--- src/rtl/idli_trace_m_pkg.sv ---
// Shared types for the idli trace capture block.
// IDLI_TRACE_TIMESTAMP_EN adds a capture-time field to each trace record.
package idli_pkg;

   typedef logic [15:0] idli_trace_seq_t;
   typedef logic [31:0] idli_trace_time_t;

   function automatic int unsigned idli_trace_beats(input int unsigned data_w,
                                                    input int unsigned slice_w);
      return data_w / slice_w;
   endfunction

   // The per-channel data words are parameter-sized, so the top prepends them to this record.
   typedef struct packed {
      idli_trace_seq_t  seq;
`ifdef IDLI_TRACE_TIMESTAMP_EN
      idli_trace_time_t stamp;
`endif
   } idli_trace_meta_t;

endpackage

--- src/rtl/idli_trace_m_if.sv ---
// Drain-side valid/ready bus of the trace FIFO.
// IDLI_TRACE_TIMESTAMP_EN adds o_trc_time to the bus.
interface idli_trace_m_if
   import idli_pkg::*;
#(
   parameter int unsigned DATA_W   = 16,
   parameter int unsigned CHANNELS = 2
) ();

   logic                             o_trc_vld;
   logic                             i_trc_rdy;
   logic [CHANNELS-1:0][DATA_W-1:0]  o_trc_data;
   idli_trace_seq_t                  o_trc_seq;
`ifdef IDLI_TRACE_TIMESTAMP_EN
   idli_trace_time_t                 o_trc_time;

   modport master (output o_trc_vld, o_trc_data, o_trc_seq, o_trc_time, input i_trc_rdy);
   modport slave  (input o_trc_vld, o_trc_data, o_trc_seq, o_trc_time, output i_trc_rdy);
`else
   modport master (output o_trc_vld, o_trc_data, o_trc_seq, input i_trc_rdy);
   modport slave  (input o_trc_vld, o_trc_data, o_trc_seq, output i_trc_rdy);
`endif

endinterface

--- src/rtl/idli_trace_m_fifo.sv ---
// Generic synchronous FIFO; pointers carry an extra wrap bit for full/empty.
// A push while full succeeds only when a pop happens in the same cycle.
module idli_trace_fifo_m #(
   parameter int unsigned WIDTH = 8,
   parameter int unsigned DEPTH = 8
) (
   input  logic             clk,
   input  logic             rst,
   input  logic             push,
   input  logic             pop,
   input  logic [WIDTH-1:0] wdata,
   output logic [WIDTH-1:0] rdata,
   output logic             full,
   output logic             empty
);

   localparam int unsigned AW = $clog2(DEPTH);

   logic [AW:0]      wr_ptr_q, wr_ptr_d;
   logic [AW:0]      rd_ptr_q, rd_ptr_d;
   logic [WIDTH-1:0] mem_q [DEPTH];
   logic [WIDTH-1:0] mem_d [DEPTH];
   logic             do_push;
   logic             do_pop;

   always_comb begin
      empty    = (wr_ptr_q == rd_ptr_q);
      full     = (wr_ptr_q[AW] != rd_ptr_q[AW]) && (wr_ptr_q[AW-1:0] == rd_ptr_q[AW-1:0]);
      do_pop   = pop && !empty;
      do_push  = push && (!full || do_pop);
      wr_ptr_d = wr_ptr_q + {{AW{1'b0}}, do_push};
      rd_ptr_d = rd_ptr_q + {{AW{1'b0}}, do_pop};
      mem_d    = mem_q;
      if (do_push) begin
         mem_d[wr_ptr_q[AW-1:0]] = wdata;
      end
      rdata    = mem_q[rd_ptr_q[AW-1:0]];
   end

   always_ff @(posedge clk) begin
      if (rst) begin
         wr_ptr_q <= '0;
         rd_ptr_q <= '0;
         mem_q    <= '{default: '0};
      end else begin
         wr_ptr_q <= wr_ptr_d;
         rd_ptr_q <= rd_ptr_d;
         mem_q    <= mem_d;
      end
   end

endmodule

--- src/rtl/idli_trace_m.sv ---
// Nibble-serial multi-channel trace capture into a per-instruction trace FIFO.
// IDLI_TRACE_TIMESTAMP_EN stores a free-running cycle count with each record.
module idli_trace_m
   import idli_pkg::*;
#(
   parameter int unsigned DATA_W   = 16,
   parameter int unsigned SLICE_W  = 4,
   parameter int unsigned CHANNELS = 2,
   parameter int unsigned DEPTH    = 8,
   parameter int unsigned CNT_W    = 8
) (
   input  logic                             i_trc_gck,
   input  logic                             i_trc_rst,
   input  logic                             i_trc_sync,
   input  logic [CHANNELS-1:0][SLICE_W-1:0] i_trc_slice,
   input  logic                             i_trc_done,
   idli_trace_m_if.master                   trc,
   output logic                             o_trc_ovf,
   output logic                             o_trc_misalign,
   output logic [CNT_W-1:0]                 o_trc_drops
);

   localparam int unsigned BEATS   = idli_trace_beats(DATA_W, SLICE_W);
   localparam int unsigned BW      = (BEATS > 1) ? $clog2(BEATS) : 1;
   localparam int unsigned DWORD_W = CHANNELS * DATA_W;
   localparam int unsigned ENTRY_W = DWORD_W + $bits(idli_trace_meta_t);

   logic [BW-1:0]                   beat_q, beat_d, cur_beat;
   logic                            locked_q, locked_d;
   logic [CHANNELS-1:0][DATA_W-1:0] shift_q, shift_d;
   idli_trace_seq_t                 seq_q, seq_d;
   logic                            ovf_q, ovf_d;
   logic                            mis_q, mis_d;
   logic [CNT_W-1:0]                drops_q, drops_d;
`ifdef IDLI_TRACE_TIMESTAMP_EN
   idli_trace_time_t                time_q, time_d;
`endif

   logic                            last_beat, capture, pop, drop;
   logic                            fifo_full, fifo_empty;
   idli_trace_meta_t                wr_meta, rd_meta;
   logic [DWORD_W-1:0]              rd_data;
   logic [ENTRY_W-1:0]              wr_entry, rd_entry;

   always_comb begin
      // A sync cycle always carries slice 0, whatever the free-running count says.
      cur_beat  = i_trc_sync ? '0 : beat_q;
      last_beat = (cur_beat == BW'(BEATS - 1));
      beat_d    = last_beat ? '0 : cur_beat + 1'b1;
      locked_d  = locked_q | i_trc_sync;

      for (int unsigned ch = 0; ch < CHANNELS; ch++) begin
         shift_d[ch] = {i_trc_slice[ch], shift_q[ch][DATA_W-1:SLICE_W]};
      end

      capture  = i_trc_done && locked_d && last_beat;
      mis_d    = mis_q | (i_trc_done && locked_d && !last_beat);
      seq_d    = seq_q + 16'(capture);

      pop      = trc.o_trc_vld && trc.i_trc_rdy;
      drop     = capture && fifo_full && !pop;
      ovf_d    = ovf_q | drop;
      drops_d  = drops_q;
      if (drop && (drops_q != '1)) begin
         drops_d = drops_q + CNT_W'(1);
      end

      wr_meta       = '0;
      wr_meta.seq   = seq_q;
`ifdef IDLI_TRACE_TIMESTAMP_EN
      time_d        = time_q + 32'd1;
      wr_meta.stamp = time_q;
`endif
      // Capture takes shift_d so the record includes the slice arriving this cycle.
      wr_entry            = {wr_meta, shift_d};
      {rd_meta, rd_data}  = rd_entry;
   end

   always_ff @(posedge i_trc_gck) begin
      if (i_trc_rst) begin
         beat_q   <= '0;
         locked_q <= 1'b0;
         shift_q  <= '0;
         seq_q    <= '0;
         ovf_q    <= 1'b0;
         mis_q    <= 1'b0;
         drops_q  <= '0;
`ifdef IDLI_TRACE_TIMESTAMP_EN
         time_q   <= '0;
`endif
      end else begin
         beat_q   <= beat_d;
         locked_q <= locked_d;
         shift_q  <= shift_d;
         seq_q    <= seq_d;
         ovf_q    <= ovf_d;
         mis_q    <= mis_d;
         drops_q  <= drops_d;
`ifdef IDLI_TRACE_TIMESTAMP_EN
         time_q   <= time_d;
`endif
      end
   end

   idli_trace_fifo_m #(
      .WIDTH (ENTRY_W),
      .DEPTH (DEPTH)
   ) u_fifo (
      .clk   (i_trc_gck),
      .rst   (i_trc_rst),
      .push  (capture),
      .pop   (pop),
      .wdata (wr_entry),
      .rdata (rd_entry),
      .full  (fifo_full),
      .empty (fifo_empty)
   );

   assign trc.o_trc_vld  = !fifo_empty;
   assign trc.o_trc_data = rd_data;
   assign trc.o_trc_seq  = rd_meta.seq;
`ifdef IDLI_TRACE_TIMESTAMP_EN
   assign trc.o_trc_time = rd_meta.stamp;
`endif
   assign o_trc_ovf      = ovf_q;
   assign o_trc_misalign = mis_q;
   assign o_trc_drops    = drops_q;

endmodule

--- src/flat_wrapper.sv ---
// flat-port wrapper written by rule: the top's interface ports become plain ports
module idli_trace_m_flat import idli_pkg::*;
#(
   parameter int unsigned DATA_W   = 16,
   parameter int unsigned SLICE_W  = 4,
   parameter int unsigned CHANNELS = 2,
   parameter int unsigned DEPTH    = 8,
   parameter int unsigned CNT_W    = 8
)
  (i_trc_gck, i_trc_rst, i_trc_sync, i_trc_slice, i_trc_done, o_trc_ovf, o_trc_misalign, o_trc_drops, trc_o_trc_vld, trc_o_trc_data, trc_o_trc_seq, trc_i_trc_rdy);
  idli_trace_m_if #(.DATA_W(DATA_W), .CHANNELS(CHANNELS)) trc_i ();
  input  logic i_trc_gck;
  input  logic i_trc_rst;
  input  logic i_trc_sync;
  input  logic [CHANNELS-1:0][SLICE_W-1:0] i_trc_slice;
  input  logic i_trc_done;
  output logic o_trc_ovf;
  output logic o_trc_misalign;
  output logic [CNT_W-1:0] o_trc_drops;
  output wire logic [$bits(trc_i.o_trc_vld)-1:0] trc_o_trc_vld;
  output wire logic [$bits(trc_i.o_trc_data)-1:0] trc_o_trc_data;
  output wire logic [$bits(trc_i.o_trc_seq)-1:0] trc_o_trc_seq;
  input wire logic [$bits(trc_i.i_trc_rdy)-1:0] trc_i_trc_rdy;
  assign trc_o_trc_vld = trc_i.o_trc_vld;
  assign trc_o_trc_data = trc_i.o_trc_data;
  assign trc_o_trc_seq = trc_i.o_trc_seq;
  assign trc_i.i_trc_rdy = trc_i_trc_rdy;
  idli_trace_m #(.DATA_W(DATA_W), .SLICE_W(SLICE_W), .CHANNELS(CHANNELS), .DEPTH(DEPTH), .CNT_W(CNT_W)) u_core (.i_trc_gck(i_trc_gck), .i_trc_rst(i_trc_rst), .i_trc_sync(i_trc_sync), .i_trc_slice(i_trc_slice), .i_trc_done(i_trc_done), .trc(trc_i), .o_trc_ovf(o_trc_ovf), .o_trc_misalign(o_trc_misalign), .o_trc_drops(o_trc_drops));
endmodule
--- config.mk ---
export PLATFORM = ihp-sg13g2
export DESIGN_NAME = idli_trace_m_flat
export DESIGN_NICKNAME = d
export VERILOG_FILES = /design/src/rtl/idli_trace_m_pkg.sv /design/src/rtl/idli_trace_m_if.sv /design/src/rtl/idli_trace_m_fifo.sv /design/src/rtl/idli_trace_m.sv /design/src/flat_wrapper.sv
export SDC_FILE = /design/constraint.sdc
export NUM_CORES = 1
export LEC_CHECK = 0
export ABC_AREA = 0
export BUFFER_PORTS_ARGS = -buffer_cell sg13g2_buf_2
export CORE_MARGIN = 17
export CORE_UTILIZATION = 56
export CTS_CLUSTER_SIZE = 4
export DETAILED_ROUTE_END_ITERATION = 10
export GPL_TIMING_DRIVEN = 0
export PLACE_DENSITY_LB_ADDON = 0.15
export SLEW_MARGIN = 20
export SYNTH_ARGS = -nofsm -noshare
export SYNTH_HDL_FRONTEND = slang
export SYNTH_SLANG_ARGS = --single-unit
--- constraint.sdc ---
create_clock -name i_trc_gck -period 1.3 [get_ports i_trc_gck]
set_input_delay 0.195 -clock i_trc_gck [delete_from_list [all_inputs] [get_ports i_trc_gck]]
set_output_delay 0.195 -clock i_trc_gck [all_outputs]
set_load 0.02 [all_outputs]
### After elaboration in Yosys (flattened, before gate mapping)

Cells that the tools add are included.

| word-level totals | value |
|---|---|
| register bits | 453 |
| logic and storage cells | 60 |

| operators by class | value |
|---|---|
| bitwise operators | 5 |
| reduce and logical (&&, ||, !) cells | 17 |
| $add $sub $neg | 5 |
| equality and inequality tests | 5 |
| order comparisons | 3 |
| mux-type cells | 7 |

Operators by type and width:

| cell | count |
|---|---|
| 384-bit bitwise mux | 1 |
| 48-bit binary-select mux with 3-bit select | 1 |
| 48-bit demux with 3-bit select | 1 |
| 48-bit 2-to-1 mux | 3 |
| 16-bit by 1-bit adder with 16-bit output | 1 |
| 1-bit logical AND | 11 |
| 4-bit by 1-bit adder with 4-bit output | 2 |
| 8-bit by 1-bit adder with 8-bit output, second input constant | 1 |
| 4-bit >= comparator, second input constant | 2 |
| 8-bit != test, second input constant | 1 |
| 3-bit NOT with 4-bit output | 2 |
| 4-bit == test | 1 |
| 1-bit logical NOT | 4 |
| 4-bit by 1-bit less-than comparator with 1-bit output, second input constant | 1 |
| 3-bit == test | 1 |
| 1-bit OR | 3 |
| 2-bit by 1-bit adder with 2-bit output, second input constant | 1 |
| 2-bit == test, second input constant | 1 |
| 2-bit 2-to-1 mux | 1 |
| 2-bit OR reduction | 1 |
| 1-bit logical OR | 1 |
| 1-bit != test | 1 |

### Logic depth before layout (Yosys ltp)

Gate-level depths: netlist of run 1.

| depth | value |
|---|---|
| depth after elaboration | 7 |
| gate-level depth with buffers | 10 |
| depth with buffers taken out | 4 |

### Hierarchy

Synthesis of run 1 repeated with hierarchy kept, for this count alone.

| unflattened totals | value |
|---|---|
| cell total of the unflattened synthesis | 1827 |
| area total of the unflattened synthesis | 41729.4 µm² |

By module, submodules not included:

| module | area each (µm²) | instances | cells each |
|---|---|---|---|
| idli_trace_fifo_m | 37467.4 | 1 | 1602 |
| idli_trace_m | 4262.0 | 1 | 225 |

### Worst setup path after synthesis of run 1

OpenSTA, ideal clock, no wires.

| path | value |
|---|---|
| path kind | register to register |
| start | register u_core.u_fifo.wr_ptr_q[1] |
| end | register u_core.u_fifo.mem_q[140] (netlist name) |
| period minus slack after synthesis | 1306 ps |
| cell stages (with the launch flop) | 11 |
| path buffers | 6 |
| data required time | 1178 ps |
| path slack | -6 ps |
| data arrival time | 1183 ps |
| cell sequence | dfrbpq_1 > buf_8 > xor2_1 > or3_1 > buf_4 > buf_16 > o21ai_1 > buf_4 > buf_16 > buf_16 > mux2_1 |

| on the way | value |
|---|---|
| cells in the longest elaborated chain, start to end | 6 |

RTL lines:

| item | line | RTL |
|---|---|---|
| start: declaration | idli_trace_m_fifo.sv:19 | `logic [AW:0] wr_ptr_q, wr_ptr_d;` |
| start signal: assignment | idli_trace_m_fifo.sv:46 | `wr_ptr_q <= wr_ptr_d;` |
| 3-bit NOT with 4-bit output (implied by the code) or 4-bit == test (tied branches) | idli_trace_m_fifo.sv:35, idli_trace_m_fifo.sv:27 |  |
| 4-bit >= comparator (implied by the code), or another cell as far along | idli_trace_m_fifo.sv:35 | `mem_d[wr_ptr_q[AW-1:0]] = wdata;` |
| 1-bit logical AND (on tied branches) | idli_trace_m_fifo.sv:35, idli_trace_m.sv:60 |  |
| 48-bit 2-to-1 mux (implied by the code) or 1-bit logical AND (tied branches) | idli_trace_m_fifo.sv:35, idli_trace_m_fifo.sv:29 |  |
| 48-bit demux with 3-bit select or 1-bit logical OR (tied branches) | idli_trace_m_fifo.sv:35, idli_trace_m_fifo.sv:30 |  |
| 384-bit bitwise mux or 1-bit logical AND (tied branches) | idli_trace_m_fifo.sv:35, idli_trace_m_fifo.sv:30 |  |
| end signal: assignment | idli_trace_m_fifo.sv:48 | `mem_q <= mem_d;` |
| end: declaration | idli_trace_m_fifo.sv:21 | `logic [WIDTH-1:0] mem_q [DEPTH];` |

Several ways; a longest one is shown, not always the timed one.
A chain may end at the register's enable or synchronous reset.

### Worst setup path in the final report of run 1

| path | value |
|---|---|
| start | register u_core.u_fifo.rd_ptr_q[0] |
| end | register u_core.u_fifo.mem_q[301] (netlist name) |

| on the way | value |
|---|---|
| cells in the longest elaborated chain, start to end | 6 |

RTL lines:

| item | line | RTL |
|---|---|---|
| start: declaration | idli_trace_m_fifo.sv:20 | `logic [AW:0] rd_ptr_q, rd_ptr_d;` |
| start signal: assignment | idli_trace_m_fifo.sv:47 | `rd_ptr_q <= rd_ptr_d;` |
| 4-bit == test | idli_trace_m_fifo.sv:27 | `empty = (wr_ptr_q == rd_ptr_q);` |
| 1-bit logical NOT | idli_trace_m_fifo.sv:29, idli_trace_m.sv:119 |  |
| 1-bit logical AND | idli_trace_m.sv:60 | `pop = trc.o_trc_vld && trc.i_trc_rdy;` |
| 1-bit logical AND | idli_trace_m_fifo.sv:29 | `do_pop = pop && !empty;` |
| 1-bit logical OR * | idli_trace_m_fifo.sv:30 | `do_push = push && (!full \|\| do_pop);` |
| 1-bit logical AND * | idli_trace_m_fifo.sv:30 |  |

Mark *: on every way between the ends. The rest lies on a longest branch, timed or not.

==> results of run 1 <==
how the worst max path moves through the flow:
stage                                                  to  slack [ns]  cells after the start
floorplan           u_core.u_fifo.mem_q[140]$_SDFFE_PP0P_       0.003                     10
global placement                       trc_o_trc_data[10]       -0.36                      6
detailed placement  u_core.u_fifo.mem_q[295]$_SDFFE_PP0P_       -1.19                     14
CTS                                    trc_o_trc_data[10]       -0.37                      6
global route        u_core.u_fifo.mem_q[285]$_SDFFE_PP0P_       -0.47                     12
finish              u_core.u_fifo.mem_q[301]$_SDFFE_PP0P_       -0.40                     13
logic make-up after synthesis:
group / after synthesis
xor+xnor: 10
flops: 445
other cells: 1
buf+inv: 224
compound gates: 39
simple gates: 545
mux: 542
cell usage after synthesis, types with 6 or more instances:
cell type	instances
mux4_1	96
buf_4	19
nor2b_1	439
buf_1	123
xor2_1	6
o21ai_1	16
or3_1	7
nor2_1	35
a21oi_1	18
inv_1	11
dfrbpq_1	445
buf_8	21
nor4_1	10
nor3_1	8
mux2_1	446
nand2_1	10
buf_16	19
nand4_1	12
nand3_1	8
buf_2	31
state kept, by name, indices dropped and copies added (netlist names):
| name | count |
|---|---|
| u_core.locked_q | 1 |
| u_core.u_fifo.rd_ptr_q | 4 |
| u_core.o_trc_drops | 8 |
| u_core.u_fifo.wr_ptr_q | 4 |
| u_core.beat_q | 2 |
| u_core.o_trc_misalign | 1 |
| u_core.shift_d | 24 |
| u_core.u_fifo.mem_q | 384 |
| u_core.o_trc_ovf | 1 |
| u_core.seq_q | 16 |
where the power goes:
| part | switching [uW] | internal [uW] |
|---|---|---|
| Clock | 5560 | 14300 |
| Combinational | 562 | 182 |
| Sequential | 11.4 | 18600 |
final cells by class:
type                    instances  area, sq um
plain buffers                 192         3080
clock buffers                 129         5830
clock inverters                 2         12.7
fillers                      2187        14200
inverters                      11         61.7
multi-input cells            1136        17400
flip-flops and latches        445        21800
tie cells                     445         3230
repair buffers                358         7670
worst min-delay path, stage by stage:
cell and delay, ns:
buf_2 0.06, nor2b_1 0.07, buf_1 0.08, mux2_1 0.11
layer usage:
metal   vias up  global-route usage
Metal4        7             0.00300
Metal5        -                   0
Metal1     8074                   -
Metal2     8301               0.325
Metal3      770               0.196
layout by cell type, fill, tap and decap left out, types with 2 or more instances in the layout:
master / instances
nand2b_1: 2
nor3_2: 5
nand2_1: 9
nor2_1: 34
dfrbpq_2: 10
and4_1: 2
tiehi: 445
mux4_1: 96
inv_2: 2
dlygate4sd3_1: 6
buf_4: 24
xor2_1: 6
nor3_1: 3
nor2b_1: 438
dfrbpq_1: 435
mux2_1: 442
buf_2: 85
buf_1: 223
buf_16: 262
o21ai_1: 16
nor4_2: 8
mux2_2: 4
or2_1: 2
a21oi_1: 17
or3_1: 7
xnor2_1: 4
nor4_1: 4
a221oi_1: 4
inv_1: 11
and3_1: 3
buf_8: 79
nand3_1: 8
nand4_1: 12
through the flow:
stage	power, uW	hold slack [ns]	utilization
after floorplan	19100	0.292	-
after global placement	19300	0.309	0.625
after detailed placement	19400	0.312	0.640
after CTS	39000	0.0487	0.777
after global routing	39900	0.0789	0.806
final	39200	0.127	0.806
what timing repair did:
item,CTS,global route
gates cloned,0,0
setup buffers,72,70
gates resized for setup,387,176
pin swaps,13,24
setup endpoints to repair,461,469
hold endpoints to repair,7,0
hold buffers,6,0
==> results.py, run 1 <==
metrics = {
    "setup_path": {
        "cp-start-kind": "flip-flop",
        "path_class": "flip-flop to flip-flop",
        "cpLargestDelayFamily": "buffers and inverters",
        "r2r_cells": 13,
        "r2r_setup_slack_ns": -0.40,
        "path_cells": "buf_8 > xor2_1 > or3_1 > buf_8 > buf_16 > buf_16 > o21ai_1 > buf_4 > buf_16 > buf_16 > buf_16 > buf_16 > mux2_1",
        "cp.buffers_inverters": 9,
        "cpPeakStageDelay_ns": 0.20,
        "r2r-start": "u_core.u_fifo.rd_ptr_q[0]$_SDFF_PP0_",
        "r2r-end": "u_core.u_fifo.mem_q[301]$_SDFFE_PP0P_",
        "path_max_fanout": 8,
        "required_ns": 1.60,
        "cp_slowest_cell": "or3_1",
        "end_kind": "flip-flop",
        "crit_top_cell": "buf_16",
        "arrival_ns": 2.00,
        "crit_start": "u_core.u_fifo.rd_ptr_q[0]$_SDFF_PP0_",
    },
    "place": {
        "io_buffers": 68,
        "pre_cts_ws_ns": -1.19,
        "dp.cells": 2472,
        "gp_congestion": 0.462,
        "placed_cell_area_sq_mm": 0.0469,
        "hpwl_mm": 64.5,
    },
    "sta": {
        "drv_fanout": 1,
        "fin_crit_ns": 1.70,
        "report.final.slew_viol_count": 0,
        "setup_ws_ns": -0.399,
        "fmax_mhz": 589,
        "clock_skew_ns": 0.0136,
        "tns_ns": -134.42,
        "finalSetupViolCount": 450,
        "fin_crit_sh": 1.31,
        "grt_setup_unrepaired": "yes",
        "finalHoldViolCount": 0,
        "slew_headroom": 0.818,
        "tightest_slew_ns": 0.456,
    },
    "route": {
        "metal3_length_mm": 41.0,
        "drt_iter0_markers": 1241,
        "wl_per_cell_um": 37.9,
        "drtAntennaViolNets": 0,
        "drc_errors": 0,
        "wl_mm": 103,
        "vias_per_cell": 6.31,
        "metal2_length_mm": 55.8,
        "metal4_length_mm": 6.20,
        "top_layer_used": "Metal5",
        "vias": 17200,
        "first_pass_iters": 5,
    },
    "floorplan": {
        "start_util": 0.572,
        "design.core.area_sq_mm": 0.0733,
        "die_h_um": 308,
        "die_area_sq_mm": 0.0947,
        "row_count": 71,
        "io_pins": 72,
        "tap_cells": 0,
        "fp.dieW_um": 308,
    },
    "final_layout": {
        "final_nets": 2731,
        "final_area_sq_mm": 0.0591,
        "stdcell_count": 2718,
        "drive_gt1_frac": 0.178,
        "diodes": 0,
        "area_growth_pct": 40.9,
    },
    "global_routing": {
        "track_usage": 0.128,
        "grt_pass1_vias": 17100,
        "grt_start_max_net_pins": 17,
        "grt_overflow_total": 0,
        "grt_pass1_wl_mm": 138,
        "antenna_found_initial": 0,
    },
    "synthesis": {
        "avgSynthCellArea_sq_um": 23.2,
        "synth_compound_area_frac": 0.00904,
        "synth_comb_area_leader": "multiplexers",
        "ys_seq_area_frac": 0.520,
        "yosys-top-cells-area": "dfrbpq_1, mux2_1, nor2b_1, mux4_1, buf_1",
        "synthXorXnorAreaFrac": 0.00346,
        "synthMuxAreaShare": 0.280,
        "ys_ff_latch": 445,
        "synth_warnings": 1,
        "syn-instance-count": 1806,
        "synth_top_cell_by_area": "dfrbpq_1",
        "synth_cell_types": 33,
        "synth_top_area_frac": 0.520,
        "ys.flop_type": "dfrbpq_1",
        "synth-simple-area-share": 0.119,
        "syn_area_sq_mm": 0.0419,
    },
    "hold_path": {
        "hp-class": "input pin to flip-flop",
        "hold_start": "i_trc_slice[3]",
        "min_path_cells": 4,
        "min_to": "u_core.u_fifo.mem_q[15]$_SDFFE_PP0P_",
    },
    "status": {
        "violations": "fanout limit, setup timing",
        "status": "complete, but fails checks",
    },
    "power_and_ir_drop": {
        "powerDensity_mw_per_mm2": 663,
        "p_leak_uw": 1.56,
        "vdd_drop_max_uv": 14300,
    },
    "clock_network": {
        "clock_latency_ns": 0.43,
        "cts_tree": "done",
        "clock-sinks": 445,
        "clk_pin_slew_ns": 0.02,
        "cts_buffers": 129,
        "cts-root-buf": "buf_8",
        "cts_max_path_buffers": 3,
        "htree_levels": 4,
    },
    "run": {
        "drv_cap": 0,
    },
}
Note: power is estimated with default switching activity, not from simulation.
==> run 2, diff against run 1 <==
- CORE_UTILIZATION: 56 -> 62
- clock period: 1.3 -> 1.8 ns (I/O delays scaled with it)
==> run 2 against run 1 <==
  * The run ends with fanout limit unresolved
  * Highest routed layer unchanged
  * Largest cell class unchanged
  * Global-route usage increased by 0.69 points
  * Critical path type is now input pin to flip-flop
  * Total power decreased by 28%
  * Clock-buffer cell count unchanged
  * Wire length decreased by 14%
==> results.py, run 2 (synthesis gave the netlist of run 1 again) <==
metrics = {
    "setup_path": {
        "cp.buffers_inverters": 9,
        "cp_slowest_cell": "dlygate4sd3_1",
        "r2r_setup_slack_ns": 0.07,
        "crit_top_cell": "buf_4",
        "cpPeakStageDelay_ns": 0.36,
        "path_cells": "dlygate4sd3_1 > buf_4 > nand2b_2 > buf_4 > buf_1 > nor4_1 > o21ai_1 > buf_4 > buf_16 > buf_8 > buf_16 > buf_8 > mux2_1",
        "path_max_fanout": 8,
        "arrival_ns": 2.05,
        "r2r_cells": 12,
        "end_kind": "flip-flop",
        "required_ns": 2.09,
        "cpLargestDelayFamily": "buffers and inverters",
        "path_class": "input pin to flip-flop",
        "r2r-start": "u_core.u_fifo.wr_ptr_q[0]$_SDFF_PP0_",
        "r2r-end": "u_core.u_fifo.mem_q[88]$_SDFFE_PP0P_",
        "cp-start-kind": "input pin",
    },
    "final_layout": {
        "final_nets": 2628,
        "post-route-util": 0.809,
        "largest_register": "u_core.u_fifo.mem_q",
        "stdcell_count": 2615,
        "largest_reg_flops": 384,
        "fillers": 2196,
        "final_common_cell": "tiehi",
        "area_growth_pct": 28.8,
        "drive_gt1_frac": 0.144,
        "final_area_sq_mm": 0.0540,
        "diodes": 0,
        "final_cell_mix": "tiehi, mux2_1, dfrbpq_1, nor2b_1, buf_1",
    },
    "sta": {
        "tightest_slew_ns": 0.355,
        "fmax_mhz": 569,
        "tns_ns": 0,
        "finalHoldViolCount": 0,
        "fin_crit_sh": 0.977,
        "drv_fanout": 1,
        "slew_headroom": 0.859,
        "fin_crit_ns": 1.76,
        "report.final.slew_viol_count": 0,
        "clock_skew_ns": 0.00953,
        "finalSetupViolCount": 0,
    },
    "floorplan": {
        "die_h_um": 294,
        "design.core.area_sq_mm": 0.0667,
        "row_count": 68,
        "die_area_sq_mm": 0.0865,
        "fp.dieW_um": 294,
        "tap_cells": 0,
        "io_pins": 72,
        "start_util": 0.628,
    },
    "global_routing": {
        "grt_pass1_wl_mm": 133,
        "grt_pass1_vias": 16900,
        "track_usage": 0.135,
        "grt_start_max_net_pins": 17,
        "antenna_found_initial": 0,
        "grt_overflow_total": 0,
    },
    "place": {
        "hpwl_mm": 63.9,
        "placed_cell_area_sq_mm": 0.0469,
        "dp.cells": 2472,
        "io_buffers": 68,
        "gp_congestion": 0.468,
    },
    "power_and_ir_drop": {
        "vdd_drop_max_uv": 6550,
        "p_leak_uw": 1.31,
        "powerDensity_mw_per_mm2": 521,
        "p_total_uw": 28100,
    },
    "clock_network": {
        "clock-sinks": 445,
        "cts_buffers": 129,
        "cts_tree": "done",
        "cts_max_path_buffers": 3,
        "clock_latency_ns": 0.42,
        "clk_pin_slew_ns": 0.02,
        "htree_levels": 4,
        "cts-root-buf": "buf_8",
    },
    "route": {
        "drt_iter0_markers": 956,
        "drc_errors": 0,
        "first_pass_iters": 5,
        "wl_mm": 89.0,
        "drtAntennaViolNets": 0,
        "metal2_length_mm": 48.1,
        "metal4_length_mm": 3.58,
        "wl_per_cell_um": 34.0,
        "vias": 15800,
        "vias_per_cell": 6.06,
        "metal3_length_mm": 37.3,
    },
    "hold_path": {
        "hp-class": "input pin to flip-flop",
        "min_path_cells": 3,
        "hold_start": "i_trc_slice[7]",
        "min_to": "u_core.shift_d[27]$_SDFF_PP0_",
    },
    "status": {
        "status": "complete, but fails checks",
        "violations": "fanout limit",
    },
    "run": {
        "drv_cap": 0,
    },
}
-- run 2: worst register-to-register path: cells and delay by family, from the launching register on --
kind                   cells  stage delay [ns]
multiplexers               1             0.19
flip-flops                 1             0.20
XOR/XNOR                   1             0.11
buffers and inverters      8             0.79
AO/OA/AOI/OAI              1             0.12
AND/OR/NAND/NOR            1             0.19
-- run 2: worst max-delay path by stage --
stage,from,endpoint,slack (ns),cells after the start
2_1_floorplan,u_core.u_fifo.rd_ptr_q[0]$_SDFF_PP0_,trc_o_trc_data[10],0.47,4
6_report,i_trc_sync,u_core.u_fifo.mem_q[234]$_SDFFE_PP0P_,0.04,13
4_1_cts,u_core.u_fifo.rd_ptr_q[0]$_SDFF_PP0_,trc_o_trc_data[28],0.005,7
5_1_grt,u_core.u_fifo.rd_ptr_q[2]$_SDFF_PP0_,u_core.u_fifo.mem_q[227]$_SDFFE_PP0P_,-0.02,12
3_5_place_dp,u_core.u_fifo.wr_ptr_q[0]$_SDFF_PP0_,u_core.u_fifo.mem_q[294]$_SDFFE_PP0P_,-0.75,14
3_3_place_gp,u_core.u_fifo.rd_ptr_q[2]$_SDFF_PP0_,trc_o_trc_data[28],0.07,6
-- run 2: repair_timing --
item	CTS	global route
gates resized for setup	168	32
hold buffers	0	1
setup endpoints to repair	326	213
endpoints found under the hold margin	0	1
pin swaps	3	3
setup buffers	10	4
-- run 2: layout make-up --
class / instances / area [sq um] / share of cell area
Sequential cell: 445 / 21800 / 0.404
Inverter: 11 / 59.9 / 0.00111
Timing Repair Buffer: 237 / 2800 / 0.0518
Multi-Input combinational cell: 1136 / 17300 / 0.320
Tie cell: 445 / 3230 / 0.0598
Clock buffer: 129 / 5830 / 0.108
Clock inverter: 2 / 12.7 / 0.000235
Buffer: 210 / 3010 / 0.0557
-- run 2: per-layer routing --
layer / up-vias / part of all wire / global-route usage
Metal2: 7560 / 0.54 / 0.337
Metal5: - / 0.00053 / 0
Metal4: 7 / 0.040 / 0.00923
Metal3: 402 / 0.42 / 0.206
Metal1: 7869 / - / -
-- run 2: through the flow --
step,setup WS (ns),hold WS (ns)
4_1_cts,0.00497,0.000562
5_1_grt,-0.0192,0.0398
2_1_floorplan,0.467,0.292
3_5_place_dp,-0.745,0.315
3_3_place_gp,0.0701,0.307
6_report,0.0411,0.0758
-- run 2: power by group --
part	switching [uW]	internal, uW
clock network	3890	10300
logic	372	108
registers	6.88	13400
total	4270	23900
==> run 3, diff against run 2 <==
- ABC_AREA: 0 -> 1
- CORE_UTILIZATION: 62 -> 61
==> run 3 against run 2 <==
  * The run ends with fanout limit, setup timing unresolved
  * Die area fell by 5.5%
  * Register-to-register slack got worse by 0.30 ns
  * Sequential share of layout area fell by 1.1 points
  * Area after synthesis fell by 7.7%
  * Global-route usage rose by 5.1 points
  * Critical path type is now flip-flop to output port
  * Largest cell class unchanged
  * Highest routed layer unchanged
==> results.py, run 3 <==
metrics = {
    "status": {
        "status": "complete, but fails checks",
        "violations": "fanout limit, setup timing",
    },
    "sta": {
        "finalHoldViolCount": 0,
        "hold_slack_ns": 0.0530,
        "drv_fanout": 1,
        "fin_crit_ns": 2.09,
        "fmax_mhz": 478,
        "clock_skew_ns": 0.0122,
        "report.final.slew_viol_count": 0,
        "setup_ws_ns": -0.294,
        "tns_ns": -25.39,
        "grt_setup_unrepaired": "yes",
        "finalSetupViolCount": 358,
        "slew_headroom": 0.859,
        "tightest_slew_ns": 0.352,
        "fin_crit_sh": 1.16,
    },
    "synthesis": {
        "yosys-top-cells-area": "dfrbpq_1, o21ai_1, a21oi_1, buf_1, inv_1",
        "ys_seq_area_frac": 0.563,
        "synthTopCellsByCount": "o21ai_1, a21oi_1, dfrbpq_1",
        "synthMostInstantiatedCell": "o21ai_1",
        "synth_top_area_frac": 0.563,
        "ys.flop_type": "dfrbpq_1",
        "synth_cell_types": 23,
        "synth_warnings": 1,
        "syn-instance-count": 2532,
        "ys_ff_latch": 445,
        "avgSynthCellArea_sq_um": 15.3,
        "syn_area_sq_mm": 0.0387,
        "synth_top_cell_by_area": "dfrbpq_1",
    },
    "place": {
        "placed_cell_area_sq_mm": 0.0439,
        "io_buffers": 62,
        "pre_cts_ws_ns": -1.17,
        "gp_congestion": 0.473,
        "hpwl_mm": 79.6,
    },
    "floorplan": {
        "tap_cells": 0,
        "fp.dieW_um": 286,
        "die_area_sq_mm": 0.0817,
        "die_h_um": 286,
        "start_util": 0.617,
        "design.core.area_sq_mm": 0.0627,
        "row_count": 66,
        "io_pins": 72,
    },
    "global_routing": {
        "grt_overflow_total": 0,
        "grt_start_max_net_pins": 17,
        "grt_pass1_wl_mm": 172,
        "grt_pass1_vias": 21700,
        "antenna_found_initial": 0,
        "track_usage": 0.186,
    },
    "clock_network": {
        "cts_tree": "done",
        "clk_pin_slew_ns": 0.02,
        "cts_buffers": 129,
        "clock-sinks": 445,
        "htree_levels": 4,
        "cts_max_path_buffers": 3,
        "clock_latency_ns": 0.43,
        "cts-root-buf": "buf_8",
        "cts_hold_buf": 0,
    },
    "setup_path": {
        "path_class": "flip-flop to output port",
        "cp.buffers_inverters": 4,
        "cpPeakStageDelay_ns": 0.32,
        "r2r-start": "u_core.u_fifo.rd_ptr_q[2]$_SDFF_PP0_",
        "required_ns": 1.53,
        "end_kind": "output port",
        "arrival_ns": 1.82,
        "r2r_cells": 14,
        "cp_slowest_cell": "o21ai_1",
        "crit_top_cell": "buf_2",
        "r2r_setup_slack_ns": -0.23,
        "cp-start-kind": "flip-flop",
        "cpLargestDelayFamily": "buffers and inverters",
        "path_cells": "buf_1 > buf_2 > buf_4 > a21oi_1 > a22oi_1 > o21ai_1 > buf_2",
        "r2r-end": "u_core.u_fifo.mem_q[162]$_SDFFE_PP0P_",
        "path_max_fanout": 8,
    },
    "run": {
        "drv_cap": 0,
    },
    "route": {
        "drc_errors": 0,
        "vias": 25700,
        "wl_per_cell_um": 41.3,
        "vias_per_cell": 7.46,
        "drt_iter0_markers": 3966,
        "first_pass_iters": 6,
        "drtAntennaViolNets": 0,
        "wl_mm": 142,
    },
    "final_layout": {
        "largest_reg_flops": 384,
        "final_area_sq_mm": 0.0555,
        "post-route-util": 0.885,
        "diodes": 0,
        "final_cell_mix": "o21ai_1, a21oi_1, tiehi, dfrbpq_1, inv_1",
        "largest_register": "u_core.u_fifo.mem_q",
        "final_nets": 3455,
        "final_common_cell": "o21ai_1",
        "area_growth_pct": 43.5,
        "drive_gt1_frac": 0.184,
    },
    "hold_path": {
        "hold_start": "i_trc_sync",
        "min_path_cells": 3,
        "min_to": "u_core.beat_q[0]$_SDFF_PP0_",
        "hp-class": "input pin to flip-flop",
    },
    "power_and_ir_drop": {
        "powerDensity_mw_per_mm2": 516,
        "vdd_drop_max_uv": 12000,
        "p_leak_uw": 1.09,
    },
}
## run 3: cells by family after synthesis
group | after synthesis | synth area share
xor+xnor | 4 | 0.00150
simple gates | 334 | 0.0664
buf+inv | 607 | 0.0980
compound gates | 1141 | 0.271
flops | 445 | 0.563
other cells | 1 | 0.000187
## run 3: how the worst max path moves through the flow
stage | end | from | depth (start not counted) | slack [ns]
finish | trc_o_trc_data[26] | u_core.u_fifo.rd_ptr_q[0]$_SDFF_PP0_ | 7 | -0.29
global route | trc_o_trc_seq[13] | u_core.u_fifo.rd_ptr_q[0]$_SDFF_PP0_ | 11 | -0.36
CTS | trc_o_trc_data[25] | u_core.u_fifo.rd_ptr_q[2]$_SDFF_PP0_ | 10 | -0.12
detailed placement | u_core.u_fifo.mem_q[201]$_SDFFE_PP0P_ | u_core.u_fifo.rd_ptr_q[0]$_SDFF_PP0_ | 15 | -1.17
global placement | u_core.u_fifo.mem_q[200]$_SDFFE_PP0P_ | u_core.u_fifo.rd_ptr_q[0]$_SDFF_PP0_ | 13 | -0.76
floorplan | u_core.seq_q[15]$_SDFF_PP0_ | i_trc_sync | 12 | 0.16
## run 3: area by class of cell
type | count | area, sq um
flip-flops and latches | 445 | 21800
multi-input cells | 1479 | 13600
fillers | 1527 | 7200
clock buffers | 129 | 5830
repair buffers | 356 | 5740
plain buffers | 242 | 3430
tie cells | 445 | 3230
inverters | 344 | 1900
clock inverters | 2 | 12.7
## run 3: metrics by stage
step | power [uW] | cells
after floorplan | 13900 | 2976
after global routing | 28900 | 3442
after CTS | 28100 | 3400
after detailed placement | 14000 | 3238
after global placement | 14000 | 3038
final | 28700 | 3442
## run 3: power breakdown
part | internal (uW) | total [uW] | switching, uW
clock | 10300 | 14500 | 4210
combinational | 136 | 657 | 521
sequential | 13500 | 13500 | 12.0
total | 23900 | 28700 | 4750
## run 3: worst min-delay path: stages
cell	delay [ns]
buf_2	0.08
inv_4	0.03
a21oi_1	0.05
## run 3: timing repair
action / 4_1_cts / 5_1_grt
resized for setup: 479 / 384
pin swaps: 51 / 77
setup endpoints to repair: 440 / 421
setup buffers: 46 / 48
## run 3: per-layer routing
layer	global-route usage	wire length, um	vias to the layer above	share of wire
Metal5	0.000508	1780	-	0.013
Metal4	0.0416	30000	236	0.21
Metal3	0.264	52100	3412	0.37
Metal2	0.460	58100	11800	0.41
Metal1	-	-	10200	-
